<file path="config.mk">
export PLATFORM = asap7
export DESIGN_NAME = dphy_hs_data_tx
export DESIGN_NICKNAME = d
export VERILOG_FILES = /design/src/rtl/dphy_hs_data_tx.sv
export SDC_FILE = /design/constraint.sdc
export NUM_CORES = 1
export LEC_CHECK = 0
export BUFFER_PORTS_ARGS = -buffer_cell BUFx2_ASAP7_75t_R
export CAP_MARGIN = 20
export CORE_UTILIZATION = 45
export CORNER = BC
export DETAILED_ROUTE_END_ITERATION = 7
export PLACE_DENSITY = 0.67
export SLEW_MARGIN = 20
export SYNTH_ARGS = -nofsm -noshare
export SYNTH_HDL_FRONTEND = slang
export SYNTH_SLANG_ARGS = --single-unit
</file>
<file path="constraint.sdc">
# times in ps, capacitances in fF
create_clock -name byte_clk_i -period 240 [get_ports byte_clk_i]
set_clock_uncertainty 5 [all_clocks]
set_input_delay 24 -clock byte_clk_i [delete_from_list [all_inputs] [get_ports byte_clk_i]]
set_output_delay 24 -clock byte_clk_i [all_outputs]
set_load 5 [all_outputs]
</file>
<file path="src/rtl/dphy_hs_data_tx.sv">
// -----------------------------------------------------------------------------
// dphy_hs_data_tx
//
// Purpose:
//   MIPI D-PHY high-speed data lane transmit sequencer running in the byte
//   clock domain. Each burst walks through these phases:
//     LP-11 idle -> LP-01 HS-request -> LP-00 HS-prepare -> HS-zero
//     -> sync byte 0xB8 -> payload bytes -> HS-trail -> LP-11 exit hold.
//   The parallel byte is handed to an external serializer (bit 0 first).
//
// Ports:
//   byte_clk_i   in   1  byte clock; all logic runs on its rising edge
//   rst_i        in   1  asynchronous active-high reset
//   tx_valid_i   in   1  payload byte valid
//   tx_data_i    in   8  payload byte (bit 0 first on the wire)
//   tx_last_i    in   1  final byte of the burst
//   tx_ready_o   out  1  byte accepted when tx_valid_i && tx_ready_o
//   hs_data_o    out  8  parallel HS byte for the serializer
//   hs_en_o      out  1  HS driver enable
//   lp_p_o       out  1  LP level, P line
//   lp_n_o       out  1  LP level, N line
//   busy_o       out  1  high whenever the sequencer is not idle
//   underflow_o  out  1  one-cycle pulse: burst cut short by missing data
// -----------------------------------------------------------------------------
module dphy_hs_data_tx #(
    parameter int LPX_CYCLES        = 4,
    parameter int HS_PREPARE_CYCLES = 3,
    parameter int HS_ZERO_CYCLES    = 10,
    parameter int HS_TRAIL_CYCLES   = 4,
    parameter int HS_EXIT_CYCLES    = 6
) (
    input  logic       byte_clk_i,
    input  logic       rst_i,
    input  logic       tx_valid_i,
    input  logic [7:0] tx_data_i,
    input  logic       tx_last_i,
    output logic       tx_ready_o,
    output logic [7:0] hs_data_o,
    output logic       hs_en_o,
    output logic       lp_p_o,
    output logic       lp_n_o,
    output logic       busy_o,
    output logic       underflow_o
);

    typedef enum logic [2:0] {
        IDLE    = 3'd0,
        HS_RQST = 3'd1,
        HS_PREP = 3'd2,
        HS_ZERO = 3'd3,
        SYNC    = 3'd4,
        DATA    = 3'd5,
        TRAIL   = 3'd6,
        EXIT    = 3'd7
    } state_t;

    localparam logic [7:0] SYNC_BYTE  = 8'hB8;
    localparam logic [7:0] LPX_LOAD   = 8'(LPX_CYCLES - 1);
    localparam logic [7:0] PREP_LOAD  = 8'(HS_PREPARE_CYCLES - 1);
    localparam logic [7:0] ZERO_LOAD  = 8'(HS_ZERO_CYCLES - 1);
    localparam logic [7:0] TRAIL_LOAD = 8'(HS_TRAIL_CYCLES - 1);
    // When TRAIL is entered by accepting the last byte, its first cycle still
    // carries that payload byte, so one extra count keeps the trail byte on
    // the wire for the full HS_TRAIL_CYCLES.
    localparam logic [7:0] TRAIL_LOAD_LAST = 8'(HS_TRAIL_CYCLES);
    localparam logic [7:0] EXIT_LOAD  = 8'(HS_EXIT_CYCLES - 1);

    state_t     state_q, state_d;
    logic [7:0] cnt_q, cnt_d;
    logic [7:0] hs_data_q, hs_data_d;
    logic [7:0] trail_q, trail_d;
    logic       hs_en_q, hs_en_d;
    logic       lp_p_q, lp_p_d;
    logic       lp_n_q, lp_n_d;
    logic       busy_q, busy_d;
    logic       underflow_q, underflow_d;

    logic       cnt_done;
    logic       data_phase;

    assign cnt_done   = (cnt_q == 8'd0);
    assign data_phase = (state_q == SYNC) || (state_q == DATA);

    // Trail byte is the complement of the last transmitted bit.
    function automatic logic [7:0] trail_of(input logic msb);
        return msb ? 8'h00 : 8'hFF;
    endfunction

    // ------------------------------------------------------------------
    // State and output registers
    // ------------------------------------------------------------------
    always_ff @(posedge byte_clk_i or posedge rst_i) begin
        if (rst_i) begin
            state_q     <= IDLE;
            cnt_q       <= 8'd0;
            hs_data_q   <= 8'h00;
            trail_q     <= 8'h00;
            hs_en_q     <= 1'b0;
            lp_p_q      <= 1'b1;
            lp_n_q      <= 1'b1;
            busy_q      <= 1'b0;
            underflow_q <= 1'b0;
        end else begin
            state_q     <= state_d;
            cnt_q       <= cnt_d;
            hs_data_q   <= hs_data_d;
            trail_q     <= trail_d;
            hs_en_q     <= hs_en_d;
            lp_p_q      <= lp_p_d;
            lp_n_q      <= lp_n_d;
            busy_q      <= busy_d;
            underflow_q <= underflow_d;
        end
    end

    // ------------------------------------------------------------------
    // Next-state and timing counter
    // ------------------------------------------------------------------
    always_comb begin
        state_d = state_q;
        cnt_d   = cnt_done ? 8'd0 : (cnt_q - 8'd1);
        case (state_q)
            IDLE: begin
                cnt_d = 8'd0;
                if (tx_valid_i) begin
                    state_d = HS_RQST;
                    cnt_d   = LPX_LOAD;
                end
            end
            HS_RQST: begin
                if (cnt_done) begin
                    state_d = HS_PREP;
                    cnt_d   = PREP_LOAD;
                end
            end
            HS_PREP: begin
                if (cnt_done) begin
                    state_d = HS_ZERO;
                    cnt_d   = ZERO_LOAD;
                end
            end
            HS_ZERO: begin
                if (cnt_done) begin
                    state_d = SYNC;
                    cnt_d   = 8'd0;
                end
            end
            SYNC, DATA: begin
                cnt_d = 8'd0;
                if (tx_valid_i && tx_last_i) begin
                    state_d = TRAIL;
                    cnt_d   = TRAIL_LOAD_LAST;
                end else if (tx_valid_i) begin
                    state_d = DATA;
                end else begin
                    // Data ran dry mid-burst: close the burst right away.
                    state_d = TRAIL;
                    cnt_d   = TRAIL_LOAD;
                end
            end
            TRAIL: begin
                if (cnt_done) begin
                    state_d = EXIT;
                    cnt_d   = EXIT_LOAD;
                end
            end
            EXIT: begin
                if (cnt_done) begin
                    state_d = IDLE;
                    cnt_d   = 8'd0;
                end
            end
            default: begin
                state_d = IDLE;
                cnt_d   = 8'd0;
            end
        endcase
    end

    // ------------------------------------------------------------------
    // Output decode: values for the state being entered, so the registered
    // outputs change on the same edge as the state.
    // ------------------------------------------------------------------
    always_comb begin
        lp_p_d      = 1'b1;
        lp_n_d      = 1'b1;
        hs_en_d     = 1'b0;
        hs_data_d   = 8'h00;
        underflow_d = 1'b0;
        busy_d      = (state_d != IDLE);
        trail_d     = trail_q;

        // Track the trail byte from whatever goes out last: the accepted
        // byte, or the byte already on the wire (0xB8 if SYNC underflows).
        if (data_phase) begin
            trail_d     = tx_valid_i ? trail_of(tx_data_i[7]) : trail_of(hs_data_q[7]);
            underflow_d = !tx_valid_i;
        end

        case (state_d)
            HS_RQST: begin
                lp_p_d = 1'b0;
            end
            HS_PREP: begin
                lp_p_d = 1'b0;
                lp_n_d = 1'b0;
            end
            HS_ZERO: begin
                lp_p_d  = 1'b0;
                lp_n_d  = 1'b0;
                hs_en_d = 1'b1;
            end
            SYNC: begin
                lp_p_d    = 1'b0;
                lp_n_d    = 1'b0;
                hs_en_d   = 1'b1;
                hs_data_d = SYNC_BYTE;
            end
            DATA: begin
                lp_p_d    = 1'b0;
                lp_n_d    = 1'b0;
                hs_en_d   = 1'b1;
                hs_data_d = tx_data_i;
            end
            TRAIL: begin
                lp_p_d  = 1'b0;
                lp_n_d  = 1'b0;
                hs_en_d = 1'b1;
                if (data_phase && tx_valid_i) begin
                    hs_data_d = tx_data_i;     // last payload byte
                end else if (data_phase) begin
                    hs_data_d = trail_d;       // underflow: trail immediately
                end else begin
                    hs_data_d = trail_q;
                end
            end
            default: begin
                // IDLE and EXIT: LP-11, HS driver off.
            end
        endcase
    end

    assign tx_ready_o  = data_phase;
    assign hs_data_o   = hs_data_q;
    assign hs_en_o     = hs_en_q;
    assign lp_p_o      = lp_p_q;
    assign lp_n_o      = lp_n_q;
    assign busy_o      = busy_q;
    assign underflow_o = underflow_q;

endmodule

</file>
==> flow_summary.yaml, run 1 <==
status:
  status: "finished, final reports clean"
die:
  fp.dieW_um: 9.37
  pin_count: 26
  dieArea_sq_um: 87.8
  die_h_um: 9.37
  core_area_sq_um: 51.2
  initial_utilization: 0.477
  num_rows: 26
pwr:
  p_leak_nw: 14.2
  vdd_drop_max_v: 0.00745
  cellPowerDensity_nw_per_um2: 35400
worst_setup_path:
  r2r-start: "cnt_q[0]$_DFF_PP0_"
  setup.worst_path.end: "tx_ready_o"
  arrival_ps: 200
  critPathKind: "flop to output pin"
  cpMostUsedCell: "INVx1"
  crit_path_end_kind: "output pin"
  crit_required_ps: 211
  rr_worst_depth: 6
  r2r_slack_ps: 20
  r2r_end: "hs_data_o[3]$_DFF_PP0_"
  cp_max_fo: 9
  max_stage_delay_ps: 46
  crit_start: "state_q[2]$_DFF_PP0_"
  setup.worst_path.start_class: "flop"
  path_cells: "INVx1, NAND2x2, INVx1, BUFx3, BUFx2"
  cpMaxStageDelayCell: "DFFASRHQNx1"
final_layout:
  num_antenna_cells: 0
  drive_gt1_frac: 0.381
  synthToLayoutAreaGrowth_pct: 25.0
  final_area_sq_um: 30.5
  nets: 243
  final_cells: 283
flow_run:
  cap_violations: 0
routing:
  dr.pass1.iters: 4
  routedWlPerCell_um: 1.51
  via_per_inst: 6.06
  drc: 0
  drt_iter0_drc: 24
  drt_wl_total_um: 428
  postRouteAntennaNets: 0
  vias: 1715
sta:
  tightest_slew_ps: 95.9
  clock.fmax_mhz: 4360
  final.setup.tns_ps: 0
  finalCriticalPeriod_ps: 229
  setup_viol: 0
  fin_crit_sh: 0.955
  slew_violations: 0
  rsz0062_at_grt: "false"
  setup_slack_ps: 10.8
  hold_viol_final: 0
  maxSlewHeadroom: 0.700
cts:
  cts_setup_buffers: 0
  clk_path_buf_depth: 2
  ctsRootBufferMaster: "BUFx2"
  cts_sinks: 32
  tritoncts: "done"
  htreeDepth: 2
  clock_latency_ps: 36
  numCtsBuffers: 5
  clk_pin_slew_worst_paths_ps: 20
global_routing:
  grt-ovfl-total: 0
  grt.busiest_layer: "M2"
  grt.total_usage: 0.0629
  grt_pass1_wl_um: 714
  use_m3: 0.125
  grt_pass1_vias: 1603
  grt_util_m2: 0.133
  grt_util_m4: 0.0248
  grt_max_degree: 18
yosys:
  ys_ff_latch: 32
  ys_warn_count: 1
  syn_avg_cell_area_sq_um: 0.155
  ys_seq_area_frac: 0.496
  postSynthCellCount: 158
  synth_area_sq_um: 24.4
  yosysUniqueCellTypes: 28
placed_design:
  dp.cells: 267
  place_area_sq_um: 29.2
  port_buffers: 25
  pre_cts_ws_ps: 25.2
  routabilityCongestion: 0.561
  dp_hpwl_um: 343
hold_path:
  hold_class: "primary input to async pin"
area by class of cell:
| cell class | count | area [sq um] |
|---|---|---|
| clock buffers | 7 | 0.671 |
| fillers | 293 | 20.6 |
| inverters | 20 | 0.875 |
| multi-input cells | 99 | 10.9 |
| flip-flops and latches | 32 | 12.1 |
| well taps | 52 | 1.52 |
| tie cells | 32 | 1.40 |
| repair buffers | 41 | 3.09 |
cells in the final DEF, fill, tap and decap left out, drive strengths merged:
| cell | n |
|---|---|
| BUF | 48 |
| AO21 | 15 |
| AO32 | 6 |
| AND3 | 4 |
| OA31 | 1 |
| AO221 | 4 |
| INV | 20 |
| DFFASRHQN | 32 |
| NAND3 | 1 |
| OAI21 | 9 |
| NOR2 | 4 |
| TIEHI | 32 |
| XNOR2 | 3 |
| OA211 | 3 |
| AOI22 | 2 |
| AND5 | 1 |
| AOI211 | 1 |
| XOR2 | 1 |
| AO22 | 1 |
| AND2 | 9 |
| AND4 | 4 |
| OR2 | 1 |
| AOI21 | 3 |
| NAND2 | 13 |
| OA21 | 13 |
Yosys cell counts (all sizes together):
cell type	n	area share
AND3	4	0.014
AND5	1	0.012
AOI21	3	0.014
AO21	15	0.054
OA21	13	0.054
TIEHI	1	0.0018
AO32	6	0.029
AOI211	1	0.0072
INV	20	0.036
NOR2	4	0.014
OR2	1	0.0036
DFFASRHQN	32	0.50
AND2	9	0.032
XNOR2	3	0.020
BUF	6	0.024
AND4	4	0.018
NAND3	1	0.0066
NAND2	13	0.047
OA31	1	0.0089
XOR2	1	0.0066
AO22	1	0.0054
OA211	3	0.014
AO221	4	0.026
OAI21	9	0.043
AOI22	2	0.012
sequential cells by signal (all words and copies together), names as in the netlist:
signal and flops:
lp_p_o 1, hs_en_o 1, state_q 3, busy_o 1
underflow_o 1, trail_q 8, lp_n_o 1, cnt_q 8
hs_data_o 8
worst max-delay path, delay by kind of cell (launching register included):
kind,cells,cell delay (ps)
flip-flops,1,46
AND/OR/NAND/NOR,1,25
buffers and inverters,4,89
metal layers:
layer  share of wire  wire, um
M2              0.37       160
M5             0.049        21
M7                 0         0
M4             0.075        32
M3              0.50       215
M6                 0         0
cells by family (layout without fill, tap and decap cells):
family / count (synthesis) / count (layout) / share of synthesized area
XOR/XNOR: 4 / 4 / 0.0263
AO/OA/AOI/OAI: 58 / 58 / 0.268
other: 1 / 32 / 0.00179
AND/OR/NAND/NOR: 37 / 37 / 0.147
flip-flops: 32 / 32 / 0.496
buffers and inverters: 26 / 68 / 0.0597
through the flow:
step | utilization | power, mW | hold slack [ps]
6_report | 0.597 | 1.08 | 0.606
5_1_grt | 0.597 | 1.12 | 1.44
4_1_cts | 0.590 | 1.08 | 0.179
3_5_place_dp | 0.570 | 0.958 | 33.3
3_3_place_gp | 0.570 | 0.948 | 32.4
2_1_floorplan | - | 0.874 | 21.0
what timing repair did:
item                                    in CTS  in global routing
gates resized for setup                      0                  1
endpoints found under the setup margin       0                  1
endpoints found under the hold margin        5                  4
hold buffers                                 5                  4
report_power, final:
part | leakage, nW | switching (mW) | internal (mW) | total, mW
clock network | 0.489 | 0.0623 | 0.0613 | 0.124
logic | 10.1 | 0.289 | 0.290 | 0.580
registers | 3.63 | 0.0658 | 0.312 | 0.378
worst min-delay path by stage:
stage                                         to  slack (ps)  cells past startpoint
after CTS                 hs_data_o[5]$_DFF_PP0_         0.2                      2
after global routing        state_q[0]$_DFF_PP0_           1                      2
after detailed placement      cnt_q[7]$_DFF_PP0_          33                      1
after global placement        cnt_q[7]$_DFF_PP0_          32                      1
final                       state_q[0]$_DFF_PP0_         0.6                      2
after floorplan           hs_data_o[0]$_DFF_PP0_          21                      1
Note: power is estimated with default switching activity, not from simulation.
==> run 2: changes to the inputs <==
CORE_UTILIZATION = 40   (was 45)
PLACE_DENSITY = not set   (was 0.67)
==> run 2 against run 1 <==
Effect of this change: global-route usage is 0.61 points lower; fmax up 4.2%; die area up 9.8%; critical path depth stayed put; sequential share of layout area down 0.095 points; via count shrank 2.6%; wire length is the same; clock power about the same; non-clock buffer count stayed put; flip-flop and latch count stayed put; largest cell class unchanged; highest routed layer unchanged.
==> flow_summary.yaml, run 2 (synthesized netlist as in run 1, its figures left out) <==
placed_design:
  dp.cells: 272
  routabilityCongestion: 0.512
  port_buffers: 25
  place_area_sq_um: 29.4
  pre_cts_ws_ps: 23.5
  dp_hpwl_um: 344
routing:
  dr_wl_m3_um: 204
  postRouteAntennaNets: 0
  dr_wl_m4_um: 34
  drt_wl_total_um: 428
  drc: 0
  drt_iter0_drc: 43
  m2_length_um: 170
  vias: 1671
  via_per_inst: 5.82
  dr.pass1.iters: 3
  routedWlPerCell_um: 1.49
sta:
  clock.fmax_mhz: 4540
  maxSlewHeadroom: 0.678
  hold_ws_ps: 1.77
  setup_slack_ps: 19.9
  hold_viol_final: 0
  fin_crit_sh: 0.917
  rsz0062_at_grt: "false"
  setup_viol: 0
  finalCriticalPeriod_ps: 220
  final.setup.tns_ps: 0
  tightest_slew_ps: 103
  slew_violations: 0
global_routing:
  grt.total_usage: 0.0569
  grt_pass1_wl_um: 722
  grt_max_degree: 18
  grt_pass1_vias: 1578
  grt-ovfl-total: 0
cts:
  numCtsBuffers: 5
  tritoncts: "done"
  cts_setup_buffers: 0
  clk_pin_slew_worst_paths_ps: 20
  clock_latency_ps: 36
  ctsRootBufferMaster: "BUFx2"
  cts_sinks: 32
  htreeDepth: 2
  clk_path_buf_depth: 2
final_layout:
  seq_area_sq_um: 12.1
  nFillCells: 302
  num_antenna_cells: 0
  final_common_cell: "BUFx2"
  fin_util: 0.521
  synthToLayoutAreaGrowth_pct: 25.3
  nets: 243
  final_area_sq_um: 30.6
  final_cells: 287
  drive_gt1_frac: 0.377
  multi_input_area_sq_um: 10.8
  final_cell_mix: "BUFx2, DFFASRHQNx1, TIEHIx1"
die:
  num_rows: 28
  core_area_sq_um: 58.8
  pin_count: 26
  fp.dieW_um: 9.82
  dieArea_sq_um: 96.4
  die_h_um: 9.82
  initial_utilization: 0.416
worst_setup_path:
  crit_path_end_kind: "flop"
  r2r_slack_ps: 20
  r2r-start: "cnt_q[4]$_DFF_PP0_"
  crit_required_ps: 258
  arrival_ps: 238
  rr_worst_depth: 5
  r2r_end: "hs_data_o[7]$_DFF_PP0_"
  setup.worst_path.start_class: "flop"
  critPathKind: "flop to flop"
  cp_max_fo: 6
hold_path:
  hold_class: "primary input to async pin"
pwr:
  p_leak_nw: 14.1
  power_mw: 1.08
  vdd_drop_max_v: 0.00656
  cellPowerDensity_nw_per_um2: 35300
status:
  status: "finished, final reports clean"
flow_run:
  cap_violations: 0
-- run 2: metal layers --
metal  GRT usage  vias up  part of all wire
M1             -      661                 -
M2         0.127      896              0.40
M3         0.106       93              0.48
M4        0.0229       21             0.079
M5        0.0239        0             0.044
M6             0        0                 0
M7             0        -                 0
-- run 2: worst max-delay path: stages (launching register included) --
cell and delay (ps):
DFFASRHQNx1 52, AND4x1 39, AND5x2 36, AO21x2 20
AND4x2 31, AO221x2 23
-- run 2: power breakdown --
part	total, mW	switching (mW)	leakage [nW]	internal, mW
logic	0.582	0.288	10.0	0.294
clock network	0.123	0.0617	0.489	0.0613
registers	0.376	0.0642	3.63	0.312
-- run 2: worst max path at each step --
| stage | to | slack (ps) | from | cells after the start |
|---|---|---|---|---|
| 2_1_floorplan | hs_data_o[3]$_DFF_PP0_ | 16 | cnt_q[0]$_DFF_PP0_ | 7 |
| 3_3_place_gp | hs_data_o[5]$_DFF_PP0_ | 28 | cnt_q[4]$_DFF_PP0_ | 5 |
| 3_5_place_dp | hs_data_o[7]$_DFF_PP0_ | 23 | cnt_q[4]$_DFF_PP0_ | 5 |
| 4_1_cts | hs_data_o[7]$_DFF_PP0_ | 21 | cnt_q[4]$_DFF_PP0_ | 5 |
| 5_1_grt | hs_data_o[7]$_DFF_PP0_ | 14 | cnt_q[1]$_DFF_PP0_ | 6 |
| 6_report | hs_data_o[7]$_DFF_PP0_ | 20 | cnt_q[4]$_DFF_PP0_ | 5 |
-- run 2: layout make-up --
class                   instances  share of cell area
flip-flops and latches         32               0.396
well taps                      56              0.0533
multi-input cells              99               0.353
inverters                      20              0.0286
repair buffers                 41               0.101
clock buffers                   7              0.0219
tie cells                      32              0.0457
-- run 2: repair_timing --
action	4_1_cts	5_1_grt
resized for setup	0	0
hold buffers	6	2
endpoints found under the hold margin	6	2
==> run 3: changes to the inputs <==
BUFFER_PORTS_ARGS = not set   (was -buffer_cell BUFx2_ASAP7_75t_R)
DONT_BUFFER_PORTS = 1   (was not set)
==> run 3 against run 2 <==
Effect of this change: sequential power up 2%; core utilization down 1.4 points; worst hold slack better by 1.7 ps; fmax down 5.7%; first-iteration DRC count up 26%; global-route usage up 0.23 points; die area unchanged; final cell count down 4.2%; sequential share of layout area up 1.1 points; count of clock-buffer cells in the layout unchanged; cell area down 2.8%.
==> flow_summary.yaml, run 3 (synthesized netlist as in run 1, its figures left out) <==
worst_setup_path:
  setup.worst_path.end: "hs_data_o[4]$_DFF_PP0_"
  cp_max_fo: 9
  max_stage_delay_ps: 66
  critical_path_buf_inv_count: 2
  cpMaxStageDelayCell: "DFFASRHQNx1"
  path_cells: "INVx1, AND4x2, OA31x2, AND4x2, AO221x2, BUFx2"
  crit_required_ps: 259
  cpMostUsedCell: "AND4x2"
  critPathKind: "flop to flop"
  cp_top_family: "flip-flops"
  r2r-start: "state_q[0]$_DFF_PP0_"
  r2r_slack_ps: 7
  r2r_end: "hs_data_o[4]$_DFF_PP0_"
  setup.worst_path.start_class: "flop"
  rr_worst_depth: 6
  crit_path_end_kind: "flop"
  arrival_ps: 253
  critical_path_depth: 6
  crit_start: "state_q[0]$_DFF_PP0_"
pwr:
  vdd_drop_max_v: 0.00616
  p_leak_nw: 13.5
  cellPowerDensity_nw_per_um2: 36600
cts:
  numCtsBuffers: 5
  tritoncts: "done"
  clock_latency_ps: 37
  clk_pin_slew_worst_paths_ps: 22
  cts_setup_buffers: 0
  hold_buffers: 20
  clk_path_buf_depth: 2
  htreeDepth: 2
  cts_sinks: 32
  ctsRootBufferMaster: "BUFx2"
  ctsResizeCount: 0
sta:
  slew_violations: 0
  setup_slack_ps: 6.61
  final.setup.tns_ps: 0
  clock.fmax_mhz: 4280
  tightest_slew_ps: 115
  rsz0062_at_grt: "false"
  finalCriticalPeriod_ps: 233
  hold_viol_final: 0
  maxSlewHeadroom: 0.639
  fin_crit_sh: 0.972
  setup_viol: 0
placed_design:
  routabilityCongestion: 0.501
  dp_hpwl_um: 337
  pre_cts_ws_ps: 24.4
  port_buffers: 0
final_layout:
  nFillCells: 299
  nets: 230
  num_antenna_cells: 0
  synthToLayoutAreaGrowth_pct: 21.8
  final_cell_mix: "DFFASRHQNx1, TIEHIx1, BUFx2"
  drive_gt1_frac: 0.342
  fin_util: 0.506
die:
  num_rows: 28
  core_area_sq_um: 58.8
  die_h_um: 9.82
  initial_utilization: 0.416
  pin_count: 26
  fp.dieW_um: 9.82
  dieArea_sq_um: 96.4
global_routing:
  grt_pass1_vias: 1528
  grt.total_usage: 0.0592
  grt_pass1_wl_um: 736
  grt_max_degree: 19
  grt-ovfl-total: 0
routing:
  drc: 0
  drt_iter0_drc: 54
  drt_wl_total_um: 446
  dr.pass1.iters: 2
  via_per_inst: 6.20
  vias: 1705
  postRouteAntennaNets: 0
  routedWlPerCell_um: 1.62
flow_run:
  cap_violations: 0
status:
  status: "finished, final reports clean"
hold_path:
  hold_class: "primary input to flop"
-- run 3: how the worst min path moves through the flow --
stage | from | end | slack [ps] | cells after the start
after detailed placement | tx_data_i[6] | hs_data_o[6]$_DFF_PP0_ | 22 | 1
final | tx_data_i[6] | hs_data_o[6]$_DFF_PP0_ | 3 | 3
after global routing | tx_valid_i | cnt_q[0]$_DFF_PP0_ | 1 | 2
after floorplan | tx_data_i[0] | hs_data_o[0]$_DFF_PP0_ | 21 | 1
after global placement | tx_data_i[2] | hs_data_o[2]$_DFF_PP0_ | 22 | 1
after CTS | tx_data_i[7] | hs_data_o[7]$_DFF_PP0_ | 0.8 | 2
-- run 3: layout make-up --
type | count | area [sq um] | share of cell area
Clock buffer | 7 | 0.714 | 0.0240
Clock inverter | 1 | 0.0729 | 0.00245
Inverter | 20 | 0.875 | 0.0294
Multi-Input combinational cell | 99 | 10.8 | 0.363
Sequential cell | 32 | 12.1 | 0.407
Tap cell | 56 | 1.63 | 0.0548
Tie cell | 32 | 1.40 | 0.0470
Timing Repair Buffer | 28 | 2.14 | 0.0720
-- run 3: where the power goes --
group	switching [mW]	total, mW	leakage, nW	internal [mW]
registers	0.0700	0.382	3.63	0.312
logic	0.282	0.570	9.29	0.288
clock network	0.0694	0.137	0.571	0.0675
total	0.421	1.09	13.5	0.668
-- run 3: worst min-delay path, delay by kind of cell --
family                 cells  cell delay (ps)
AO/OA/AOI/OAI              1               13
buffers and inverters      2               23
-- run 3: per-layer routing --
layer  GRT usage  routed length, um
M2         0.133                173
M3         0.109                206
M4        0.0250                 42
M5        0.0243                 24
M6             0                  0
M7             0                  0
-- run 3: stage by stage --
step	hold WS, ps	instance area [sq um]	total power, mW	std cells
global route	1.02	29.8	1.13	275
floorplan	21.0	25.8	0.874	189
CTS	0.802	29.7	1.09	274
finish	3.47	29.8	1.09	275
detailed placement	21.5	27.5	0.920	246
global placement	21.6	27.5	0.913	246
